## src/rtl/divmod_seq.sv

```systemverilog
// -----------------------------------------------------------------------------
// divmod_seq
//   Sequential restoring shift-subtract divider. Produces one quotient bit per
//   clock, so latency is fixed at WIDTH+1 cycles for a nonzero divisor and two
//   edges (accept + finish) for a zero divisor. Optional two's-complement mode
//   works on magnitudes internally and fixes up signs in the finish state
//   (truncation toward zero, remainder takes the dividend's sign).
//
// Parameters
//   WIDTH   operand/result width in bits (>= 2)
//   SIGNED  0 = unsigned operands, 1 = two's-complement operands
//
// Ports
//   clk          rising-edge clock
//   rst_n        asynchronous active-low reset
//   start        request, sampled only while idle
//   dividend     numerator, captured on the accepting edge
//   divisor      denominator, captured on the accepting edge
//   busy         high while a division is in progress (RUN or FIN)
//   done         one-cycle completion pulse
//   quotient     registered quotient of the last completed operation
//   remainder    registered remainder of the last completed operation
//   div_by_zero  registered divide-by-zero flag of the last completed operation
// -----------------------------------------------------------------------------
module divmod_seq #(
    parameter int WIDTH  = 32,
    parameter bit SIGNED = 1'b0
) (
    input  logic             clk,
    input  logic             rst_n,
    input  logic             start,
    input  logic [WIDTH-1:0] dividend,
    input  logic [WIDTH-1:0] divisor,
    output logic             busy,
    output logic             done,
    output logic [WIDTH-1:0] quotient,
    output logic [WIDTH-1:0] remainder,
    output logic             div_by_zero
);

    localparam int CNT_W = $clog2(WIDTH);

    typedef enum logic [1:0] {
        S_IDLE,
        S_RUN,
        S_FIN
    } state_e;

    state_e             state_q, state_d;
    logic [CNT_W-1:0]   cnt_q, cnt_d;
    logic [WIDTH-1:0]   prem_q, prem_d;      // partial remainder
    logic [WIDTH-1:0]   dvd_q, dvd_d;        // dividend bits shift out, quotient bits shift in
    logic [WIDTH-1:0]   dsr_q, dsr_d;        // divisor magnitude
    logic               neg_quo_q, neg_quo_d;
    logic               neg_rem_q, neg_rem_d;
    logic               dbz_pend_q, dbz_pend_d;
    logic [WIDTH-1:0]   quotient_q, quotient_d;
    logic [WIDTH-1:0]   remainder_q, remainder_d;
    logic               dbz_q, dbz_d;
    logic               done_q, done_d;

    // Trial subtraction: the shifted partial remainder needs WIDTH+1 bits,
    // and one more bit holds the borrow.
    logic [WIDTH:0]     prem_sh;
    logic [WIDTH+1:0]   trial;
    logic               borrow;

    assign prem_sh = {prem_q, dvd_q[WIDTH-1]};
    assign trial   = {1'b0, prem_sh} - {2'b00, dsr_q};
    assign borrow  = trial[WIDTH+1];

    // Whichever branch is kept is always smaller than the divisor, so bit
    // WIDTH of both candidates is zero and is dropped on purpose.
    logic unused_top_bits;
    assign unused_top_bits = prem_sh[WIDTH] ^ trial[WIDTH];

    // |x| in two's-complement mode; the most negative value maps to the
    // unsigned 2^(WIDTH-1), which still fits in WIDTH bits.
    function automatic logic [WIDTH-1:0] mag(input logic [WIDTH-1:0] x);
        return (SIGNED && x[WIDTH-1]) ? (-x) : x;
    endfunction

    always_comb begin
        // NOTE: every variable gets a default here first, so no path through
        // the case statement can leave one unassigned and infer a latch.
        state_d     = state_q;
        cnt_d       = cnt_q;
        prem_d      = prem_q;
        dvd_d       = dvd_q;
        dsr_d       = dsr_q;
        neg_quo_d   = neg_quo_q;
        neg_rem_d   = neg_rem_q;
        dbz_pend_d  = dbz_pend_q;
        quotient_d  = quotient_q;
        remainder_d = remainder_q;
        dbz_d       = dbz_q;
        done_d      = 1'b0;

        unique case (state_q)
            S_IDLE: begin
                if (start) begin
                    if (divisor == '0) begin
                        // Preload the result registers so FIN needs no
                        // special path: all-ones quotient, raw dividend.
                        dvd_d      = '1;
                        prem_d     = dividend;
                        neg_quo_d  = 1'b0;
                        neg_rem_d  = 1'b0;
                        dbz_pend_d = 1'b1;
                        state_d    = S_FIN;
                    end else begin
                        dvd_d      = mag(dividend);
                        dsr_d      = mag(divisor);
                        prem_d     = '0;
                        cnt_d      = CNT_W'(WIDTH - 1);
                        neg_quo_d  = SIGNED & (dividend[WIDTH-1] ^ divisor[WIDTH-1]);
                        neg_rem_d  = SIGNED & dividend[WIDTH-1];
                        dbz_pend_d = 1'b0;
                        state_d    = S_RUN;
                    end
                end
            end

            S_RUN: begin
                prem_d = borrow ? prem_sh[WIDTH-1:0] : trial[WIDTH-1:0];
                dvd_d  = {dvd_q[WIDTH-2:0], ~borrow};
                if (cnt_q == '0) begin
                    state_d = S_FIN;
                end else begin
                    cnt_d = cnt_q - 1'b1;
                end
            end

            S_FIN: begin
                // MIN / -1 needs no special case: the magnitude quotient is
                // 2^(WIDTH-1), signs agree, so the bit pattern is MIN itself.
                quotient_d  = neg_quo_q ? (-dvd_q) : dvd_q;
                remainder_d = neg_rem_q ? (-prem_q) : prem_q;
                dbz_d       = dbz_pend_q;
                done_d      = 1'b1;
                state_d     = S_IDLE;
            end

            default: state_d = S_IDLE;
        endcase
    end

    // NOTE: state registers use non-blocking assignments so every flop samples
    // the pre-edge values computed above, independent of statement order.
    always_ff @(posedge clk or negedge rst_n) begin
        if (!rst_n) begin
            state_q     <= S_IDLE;
            cnt_q       <= '0;
            prem_q      <= '0;
            dvd_q       <= '0;
            dsr_q       <= '0;
            neg_quo_q   <= 1'b0;
            neg_rem_q   <= 1'b0;
            dbz_pend_q  <= 1'b0;
            quotient_q  <= '0;
            remainder_q <= '0;
            dbz_q       <= 1'b0;
            done_q      <= 1'b0;
        end else begin
            state_q     <= state_d;
            cnt_q       <= cnt_d;
            prem_q      <= prem_d;
            dvd_q       <= dvd_d;
            dsr_q       <= dsr_d;
            neg_quo_q   <= neg_quo_d;
            neg_rem_q   <= neg_rem_d;
            dbz_pend_q  <= dbz_pend_d;
            quotient_q  <= quotient_d;
            remainder_q <= remainder_d;
            dbz_q       <= dbz_d;
            done_q      <= done_d;
        end
    end

    assign busy        = (state_q != S_IDLE);
    assign done        = done_q;
    assign quotient    = quotient_q;
    assign remainder   = remainder_q;
    assign div_by_zero = dbz_q;

endmodule

```

## config.mk

```make
export PLATFORM = ihp-sg13g2
export DESIGN_NAME = divmod_seq
export DESIGN_NICKNAME = d
export VERILOG_FILES = /design/src/rtl/divmod_seq.sv
export SDC_FILE = /design/constraint.sdc
export NUM_CORES = 1
export LEC_CHECK = 0
export BUFFER_PORTS_ARGS = -buffer_cell sg13g2_buf_2
export CORE_ASPECT_RATIO = 1.5
export CORE_MARGIN = 25
export CORE_UTILIZATION = 35
export CTS_BUF_LIST = sg13g2_buf_8 sg13g2_buf_16
export CTS_CLUSTER_SIZE = 7
export DETAILED_ROUTE_END_ITERATION = 8
export HOLD_SLACK_MARGIN = 0.08
export SLEW_MARGIN = 20
export SYNTH_ARGS = -nofsm -noshare
export SYNTH_HDL_FRONTEND = slang
export SYNTH_SLANG_ARGS = --single-unit
```

## constraint.sdc

```tcl
create_clock -name clk -period 2.84 [get_ports clk]
set_input_delay 0.142 -clock clk [delete_from_list [all_inputs] [get_ports clk]]
set_output_delay 0.142 -clock clk [all_outputs]
set_load 0.01 [all_outputs]
```

## ihp-sg13g2_excerpts/config.mk

```make
# Some lines of ihp-sg13g2/config.mk
# The design's config.mk overrides what is set with ?=.
export DONT_USE_CELLS += \
sg13g2_lgcp_1 \
sg13g2_sighold \
sg13g2_slgcp_1 \
sg13g2_dfrbp_2
export IO_PLACER_V ?= Metal2
export IO_PLACER_H ?= Metal3
export CORE_MARGIN ?= 17.5
export PLACE_DENSITY ?= 0.65
export MIN_ROUTING_LAYER    ?= Metal2
export MAX_ROUTING_LAYER    ?= Metal5
```

## ihp-sg13g2_excerpts/tech.lef

```lef
# Some lines of ihp-sg13g2/lef/sg13g2_tech.lef
LAYER Metal1
  TYPE ROUTING ;
  DIRECTION HORIZONTAL ;
  PITCH 0.42 ;
  WIDTH 0.16 ;
END Metal1
LAYER Metal2
  TYPE ROUTING ;
  DIRECTION VERTICAL ;
  PITCH 0.48 ;
  WIDTH 0.20 ;
END Metal2
LAYER Metal3
  TYPE ROUTING ;
  DIRECTION HORIZONTAL ;
  PITCH 0.42 ;
  WIDTH 0.20 ;
END Metal3
LAYER Metal4
  TYPE ROUTING ;
  DIRECTION VERTICAL ;
  PITCH 0.48 ;
  WIDTH 0.20 ;
END Metal4
LAYER Metal5
  TYPE ROUTING ;
  DIRECTION HORIZONTAL ;
  PITCH 0.42 ;
  WIDTH 0.20 ;
END Metal5
# Some lines of ihp-sg13g2/lef/sg13g2_stdcell.lef
SITE CoreSite
  CLASS CORE ;
  SIZE 0.48 BY 3.78 ;
END CoreSite
```

## ihp-sg13g2_excerpts/setRC.tcl

```tcl
# Some lines of ihp-sg13g2/setRC.tcl
# kohm/um and pF/um, for estimates until the routed wires are extracted.
set_layer_rc -layer Metal2 -resistance 2.53519E-03 -capacitance 1.69121E-04
set_layer_rc -layer Metal3 -resistance 1.54329E-03 -capacitance 1.82832E-04
set_layer_rc -layer Metal4 -resistance 6.31424E-04 -capacitance 1.66454E-04
set_layer_rc -layer Metal5 -resistance 6.84051E-04 -capacitance 8.57431E-05
set_wire_rc -signal -resistance 2.07259E-03 -capacitance 1.73072E-04
set_wire_rc -clock -resistance 2.48603E-03 -capacitance 1.44812E-04
```

## ihp-sg13g2_excerpts/cells.lib

```liberty
/* An excerpt, not the whole library; the values are those that the flow read. It holds, for a
   selection of cell families, the type with the most instances after synthesis. Some cells of the
   worst setup path after synthesis are included. Delay tables are given for some arcs of that path,
   cut to the rows and columns near its slews and loads. Everything else is left out. */
/* ihp-sg13g2/lib/sg13g2_stdcell_typ_1p20V_25C.lib */
library (sg13g2_stdcell_typ_1p20V_25C) {
  delay_model : table_lookup;
  capacitive_load_unit (1,pf);
  leakage_power_unit : "1pW";
  time_unit : "1ns";
  voltage_unit : "1V";
  input_threshold_pct_fall : 50;
  input_threshold_pct_rise : 50;
  nom_temperature : 25;
  nom_voltage : 1.2;
  output_threshold_pct_fall : 50;
  output_threshold_pct_rise : 50;
  slew_lower_threshold_pct_fall : 20;
  slew_lower_threshold_pct_rise : 20;
  slew_upper_threshold_pct_fall : 80;
  slew_upper_threshold_pct_rise : 80;
  operating_conditions (sg13g2_stdcell_typ_1p20V_25C) {
    process : 1;
    temperature : 25;
    voltage : 1.2;
  }
  lu_table_template (TIMING_DELAY_7x7ds1) {
    variable_1 : input_net_transition;
    variable_2 : total_output_net_capacitance;
  }
  cell (sg13g2_a21oi_1) {
    area : 9.072;
    pin (Y) {
      direction : "output";
      function : "!((A1*A2)+B1)";
      timing () {
        related_pin : "A1";
        timing_sense : negative_unate;
        timing_type : combinational;
        cell_rise (TIMING_DELAY_7x7ds1) {
          index_1 ("0.0186, 0.0966");
          index_2 ("0.001, 0.0234");
          values ( \
            "0.0469102, 0.178703", \
            "0.0726478, 0.211162" \
          );
        }
      }
      timing () {
        related_pin : "A2";
        timing_sense : negative_unate;
        timing_type : combinational;
        cell_fall (TIMING_DELAY_7x7ds1) {
          index_1 ("0.0186, 0.0966, 0.174");
          index_2 ("0.001, 0.0234");
          values ( \
            "0.0437264, 0.138243", \
            "0.0725252, 0.175583", \
            "0.0914559, 0.207923" \
          );
        }
      }
    }
    pin (A1) {
      direction : "input";
      capacitance : 0.00301392;
    }
    pin (A2) {
      direction : "input";
      capacitance : 0.00304949;
    }
    pin (B1) {
      direction : "input";
      capacitance : 0.00287829;
    }
  }
  cell (sg13g2_a22oi_1) {
    area : 10.8486;
    cell_leakage_power : 138.865;
    pin (Y) {
      direction : "output";
      function : "!((A1*A2)+(B1*B2))";
    }
    pin (A1) {
      direction : "input";
      capacitance : 0.00310361;
    }
    pin (A2) {
      direction : "input";
      capacitance : 0.00309569;
    }
    pin (B1) {
      direction : "input";
      capacitance : 0.00303787;
    }
    pin (B2) {
      direction : "input";
      capacitance : 0.00301539;
    }
  }
  cell (sg13g2_buf_4) {
    area : 14.5152;
    pin (X) {
      direction : "output";
      function : "A";
      timing () {
        related_pin : "A";
        timing_sense : positive_unate;
        timing_type : combinational;
        cell_fall (TIMING_DELAY_7x7ds1) {
          index_1 ("0.0186, 0.0966");
          index_2 ("0.001, 0.0936, 0.156");
          values ( \
            "0.0624446, 0.126646, 0.162059", \
            "0.0998451, 0.165055, 0.200625" \
          );
        }
      }
    }
    pin (A) {
      direction : "input";
      capacitance : 0.00370215;
    }
  }
  cell (sg13g2_dfrbpq_1) {
    area : 48.9888;
    cell_leakage_power : 510.516;
    pin (Q) {
      direction : "output";
      function : "IQ";
      timing () {
        related_pin : "CLK";
        timing_sense : non_unate;
        timing_type : rising_edge;
        cell_fall (TIMING_DELAY_7x7ds1) {
          index_1 ("0.0186, 0.0966");
          index_2 ("0.001, 0.0234");
          values ( \
            "0.154285, 0.209118", \
            "0.191894, 0.246853" \
          );
        }
      }
    }
    pin (CLK) {
      direction : "input";
      capacitance : 0.00276968;
    }
    pin (D) {
      direction : "input";
      capacitance : 0.00141962;
    }
    pin (RESET_B) {
      direction : "input";
      capacitance : 0.00508666;
    }
    ff (IQ,IQN) {
      clear : "RESET_B'";
      clocked_on : "CLK";
      next_state : "D";
    }
  }
  cell (sg13g2_inv_1) {
    area : 5.4432;
    cell_leakage_power : 63.0032;
    pin (Y) {
      direction : "output";
      function : "!(A)";
    }
    pin (A) {
      direction : "input";
      capacitance : 0.00286745;
    }
  }
  cell (sg13g2_nand2_1) {
    area : 7.2576;
    cell_leakage_power : 81.2456;
    pin (Y) {
      direction : "output";
      function : "!(A*B)";
    }
    pin (A) {
      direction : "input";
      capacitance : 0.00288593;
    }
    pin (B) {
      direction : "input";
      capacitance : 0.00297812;
    }
  }
  cell (sg13g2_nand3_1) {
    area : 9.072;
    pin (Y) {
      direction : "output";
      function : "!(A*B*C)";
      timing () {
        related_pin : "B";
        timing_sense : negative_unate;
        timing_type : combinational;
        cell_rise (TIMING_DELAY_7x7ds1) {
          index_1 ("0.0186, 0.0966");
          index_2 ("0.001, 0.0234");
          values ( \
            "0.0295372, 0.0930953", \
            "0.057047, 0.136423" \
          );
        }
      }
    }
    pin (A) {
      direction : "input";
      capacitance : 0.00287977;
    }
    pin (B) {
      direction : "input";
      capacitance : 0.00300949;
    }
    pin (C) {
      direction : "input";
      capacitance : 0.00297917;
    }
  }
  cell (sg13g2_o21ai_1) {
    area : 9.072;
    cell_leakage_power : 126.64;
    pin (Y) {
      direction : "output";
      function : "!((A1+A2)*B1)";
      timing () {
        related_pin : "A2";
        timing_sense : negative_unate;
        timing_type : combinational;
        cell_rise (TIMING_DELAY_7x7ds1) {
          index_1 ("0.0186, 0.0966, 0.174");
          index_2 ("0.001, 0.0234");
          values ( \
            "0.0584838, 0.216364", \
            "0.0878974, 0.251992", \
            "0.108542, 0.286795" \
          );
        }
      }
    }
    pin (A1) {
      direction : "input";
      capacitance : 0.00337155;
    }
    pin (A2) {
      direction : "input";
      capacitance : 0.0033406;
    }
    pin (B1) {
      direction : "input";
      capacitance : 0.00320963;
    }
  }
  cell (sg13g2_or4_1) {
    area : 14.5152;
    pin (X) {
      direction : "output";
      function : "(A+B+C+D)";
      timing () {
        related_pin : "C";
        timing_sense : positive_unate;
        timing_type : combinational;
        cell_fall (TIMING_DELAY_7x7ds1) {
          index_1 ("0.0186, 0.0966");
          index_2 ("0.001, 0.0234, 0.039");
          values ( \
            "0.166238, 0.252877, 0.294672", \
            "0.191865, 0.279143, 0.320768" \
          );
        }
      }
    }
    pin (A) {
      direction : "input";
      capacitance : 0.00258785;
    }
    pin (B) {
      direction : "input";
      capacitance : 0.00249715;
    }
    pin (C) {
      direction : "input";
      capacitance : 0.00246439;
    }
    pin (D) {
      direction : "input";
      capacitance : 0.00238229;
    }
  }
}
```

# Cells and area after synthesis, for the excerpt's cell types
[synth_cells_by_type]
columns = ["lib_cell", "count", "area_um2"]
rows = [
  ["dfrbpq_1", 170, 8328.1],
  ["o21ai_1", 161, 1460.6],
  ["nand2_1", 116, 841.9],
  ["inv_1", 75, 408.2],
  ["a22oi_1", 67, 726.9],
  ["nand3_1", 37, 335.7],
  ["a21oi_1", 33, 299.4],
  ["buf_4", 11, 159.7],
  ["or4_1", 10, 145.2],
  ["other types (24)", 358, 4029.8],
  ["total", 1038, 16735.3],
]

# Worst setup path after synthesis, arc by arc
# Ideal clock, no wire load.
[synth_path_start]
path_kind = "register -> register"
launch_clk_at_ns = 0.0000
[synth_arcs]
columns = ["lib_cell", "arc", "edge_in_out", "input_transition_ns", "load_pF", "cell_delay_ns"]
rows = [
  ["dfrbpq_1", "CLK -> Q", "rise -> fall", 0.0000, 0.0107, 0.1691],
  ["nand2b_2", "A_N -> Y", "fall -> fall", 0.0424, 0.0147, 0.1269],
  ["a221oi_1", "B1 -> Y", "fall -> rise", 0.0653, 0.0031, 0.1303],
  ["a221oi_1", "B2 -> Y", "rise -> fall", 0.1098, 0.0026, 0.0908],
  ["a21o_1", "B1 -> X", "fall -> fall", 0.0678, 0.0036, 0.1180],
  ["buf_4", "A -> X", "fall -> fall", 0.0297, 0.0198, 0.0808],
  ["a21oi_1", "A1 -> Y", "fall -> rise", 0.0304, 0.0062, 0.0819],
  ["a21oi_1", "A2 -> Y", "rise -> fall", 0.0829, 0.0062, 0.0909],
  ["o21ai_1", "A2 -> Y", "fall -> rise", 0.0622, 0.0057, 0.1087],
  ["a21o_1", "A1 -> X", "rise -> rise", 0.0976, 0.0039, 0.1260],
  ["buf_4", "A -> X", "rise -> rise", 0.0332, 0.0192, 0.0936],
  ["nand2_2", "A -> Y", "rise -> fall", 0.0370, 0.0255, 0.0891],
  ["buf_8", "A -> X", "fall -> fall", 0.0893, 0.0306, 0.1073],
  ["or4_1", "C -> X", "fall -> fall", 0.0292, 0.0029, 0.1771],
  ["nand3_1", "B -> Y", "fall -> rise", 0.0418, 0.0014, 0.0390],
]
[synth_path_end]
arrival_time_ns = 1.6296
required_time_ns = 2.7200
slack_ns = 1.0904

==> impl_metrics.tcl <==
set metrics [dict create \
    status "finished with violations" \
    violations "fanout limit" \
    htreeDepth 5 \
    finalCritPeriodShare_pct 81.3 \
    drv_fanout 1 \
    overflow 0 \
    hp-start "dividend[3]" \
    fin_skew_ps 10.7 \
    clock-sinks 170 \
    ys_seq_area_share_pct 49.8 \
    drive_gt1_share_pct 14.8 \
    core_area_um2 47100 \
    r2r_slack_ps 530 \
    cp_data_required_time_ps 3080 \
    fmax_ghz 0.433 \
    start_util_pct 35.5 \
    pre_cts_ws_ps 610 \
    antenna_found_initial 0 \
    routabilityCongestion 0.523 \
    critPathCaptureType "flop" \
    ant_nets 0 \
    power_density_nw_per_um2 562 \
    fp.dieH_um 318 \
    grt_pass1_wl_um 60500 \
    clock_latency_ps 380 \
    mostFrequentLayoutCells "170 x dfrbpq_1, 161 x o21ai_1, 135 x buf_2" \
    fin_tns_setup_ps 0 \
    diodes 0 \
    hold_viol 0 \
    cp-start-kind "flop" \
    hold_path_depth 4 \
    min_period_ps 2310 \
    placed_cells 1188 \
    ir_worst_vdd_uv 8230 \
    port_buffers 133 \
    hold_path_class "in -> reg" \
    die_x_um 229 \
    final_cells 1312 \
    ys_seq_elements 170 \
    yosysWarnings 1 \
    drt_iter0_markers 572 \
    cts-root-buf "buf_8" \
    drv_cap 0 \
    slew_headroom_pct 78.8 \
    rsz0062_at_grt "no" \
    cp.arrival_ps 2550 \
    synth_top_area_cell "dfrbpq_1" \
    ys_types 33 \
    first_global_vias 8356 \
    synth_top_cells_by_area "dfrbpq_1 50%, o21ai_1 8.7%, nand2_1 5.0%" \
    grt_max_degree 17 \
    path_max_fanout 8 \
    viasPerCell 6.39 \
    dieArea_um2 72600 \
    syn_area_per_cell_um2 16.1 \
    ys.flop_type "dfrbpq_1" \
    critPathKind "reg -> reg" \
    setup_viol 0 \
    firstDrtPassIters 5 \
    routed_wl_um 40300 \
    area_growth_pct 22.9 \
    r2r-start "prem_q[24]$_DFFE_PN0P_" \
    track_usage_pct 7.38 \
    final_common_cell "dfrbpq_1" \
    rr_worst_depth 13 \
    syn-num-nets 1105 \
    slew_viol_final 0 \
    r2r-end "prem_q[7]$_DFFE_PN0P_" \
    cts-buffers-inserted 49 \
    postCtsResizedCells 0 \
    worst_pin_slew_ps 533 \
    postSynthCellCount 1038 \
    core.rowCount 70 \
    cts.path.max_buffers 3 \
    synth.top_cell.area_share_pct 49.8 \
    hold_end "dvd_q[3]$_DFFE_PN0P_" \
    power_leakage_nw 1790 \
    vias 8390 \
    place_hpwl_um 32700 \
    drc_errors 0 \
    ios 134 \
    worst_slack_ps 531 \
    final_nets 1371 \
    path_clk_slew_ps 30 \
    syn-cell-area_um2 16700 \
    tap_cells 0 \
    routedWlPerCell_um 30.7 \
    cts_tree "built" \
]
==> power breakdown <==
| part | total [mW] | internal (mW) | switching [mW] |
|---|---|---|---|
| Combinational | 4.12 | 1.81 | 2.31 |
| Clock | 2.47 | 1.68 | 0.791 |
| Sequential | 4.97 | 4.45 | 0.521 |
==> synth_stat cells, types with 4 or more instances <==
cell type and count:
nand4_1 11, a22oi_1 67, and2_1 9, inv_1 75
nor4_1 14, nand3_1 37, a21oi_1 33, a21o_1 13
dfrbpq_1 170, nand2b_1 24, nand2_1 116, nor2_1 39
a221oi_1 18, or4_1 10, mux2_1 45, buf_2 11
buf_4 11, buf_1 58, nor2b_1 24, o21ai_1 161
nor3_1 20, nor2b_2 4, xor2_1 13, xnor2_1 39
==> repair_timing <==
action                    4_1_cts  5_1_grt
hold endpoints to repair       94        0
setup buffers                   0        0
hold buffers                   65        0
==> stage by stage <==
step	power, mW	utilization, %	cell area [µm²]	hold slack (ps)
6_report	11.6	43.7	20600	101
2_1_floorplan	8.09	-	16700	239
3_5_place_dp	9.02	38.1	18000	275
3_3_place_gp	8.96	38.1	18000	272
5_1_grt	12.3	43.7	20600	107
4_1_cts	11.6	43.7	20600	82.6
==> layer usage <==
metal,track usage [%],vias up,wire length (µm)
Metal4,0.332,2,1930
Metal1,-,4281,-
Metal5,0,-,16
Metal2,19.2,3838,21800
Metal3,10.8,269,16600
==> worst max-delay path, stage by stage (launching register included) <==
cell	delay, ps
dfrbpq_1	270
nor2b_1	180
o21ai_1	70
a221oi_1	150
nor2_1	80
o21ai_1	260
nor3_1	110
o21ai_1	150
a21o_1	210
buf_1	140
buf_1	200
nand3_1	120
xor2_1	120
o21ai_1	90
==> cell families (layout without fill, tap and decap cells) <==
family / count (synthesis) / count (layout) / share of synthesized area (%)
flops: 170 / 170 / 49.8
mux: 45 / 45 / 4.88
buf+inv: 158 / 432 / 6.73
xor+xnor: 52 / 52 / 4.51
compound gates: 292 / 292 / 17.4
simple gates: 321 / 321 / 16.7
==> cell type report <==
class | count | area, µm²
fillers | 2867 | 26500
flip-flops and latches | 170 | 8330
clock buffers | 49 | 1500
repair buffers | 296 | 2980
clock inverters | 10 | 54.4
multi-input cells | 710 | 7280
inverters | 77 | 423
==> how the worst max path moves through the flow <==
stage,from,end,slack [ps],cells after the start
2_1_floorplan,dsr_q[11]$_DFFE_PN0P_,prem_q[30]$_DFFE_PN0P_,1090,14
3_3_place_gp,prem_q[12]$_DFFE_PN0P_,prem_q[28]$_DFFE_PN0P_,650,11
3_5_place_dp,dsr_q[11]$_DFFE_PN0P_,prem_q[28]$_DFFE_PN0P_,610,11
4_1_cts,prem_q[24]$_DFFE_PN0P_,prem_q[7]$_DFFE_PN0P_,590,13
5_1_grt,prem_q[24]$_DFFE_PN0P_,prem_q[7]$_DFFE_PN0P_,350,13
6_report,prem_q[24]$_DFFE_PN0P_,prem_q[7]$_DFFE_PN0P_,530,13
==> state kept, by name, summed over array words and instances (netlist names), 2 cells and up <==
register / count
prem_q: 32
remainder: 32
dsr_q: 32
cnt_q: 5
dvd_q: 32
state_q: 2
quotient: 32
Note: power is estimated with default switching activity, not from simulation.
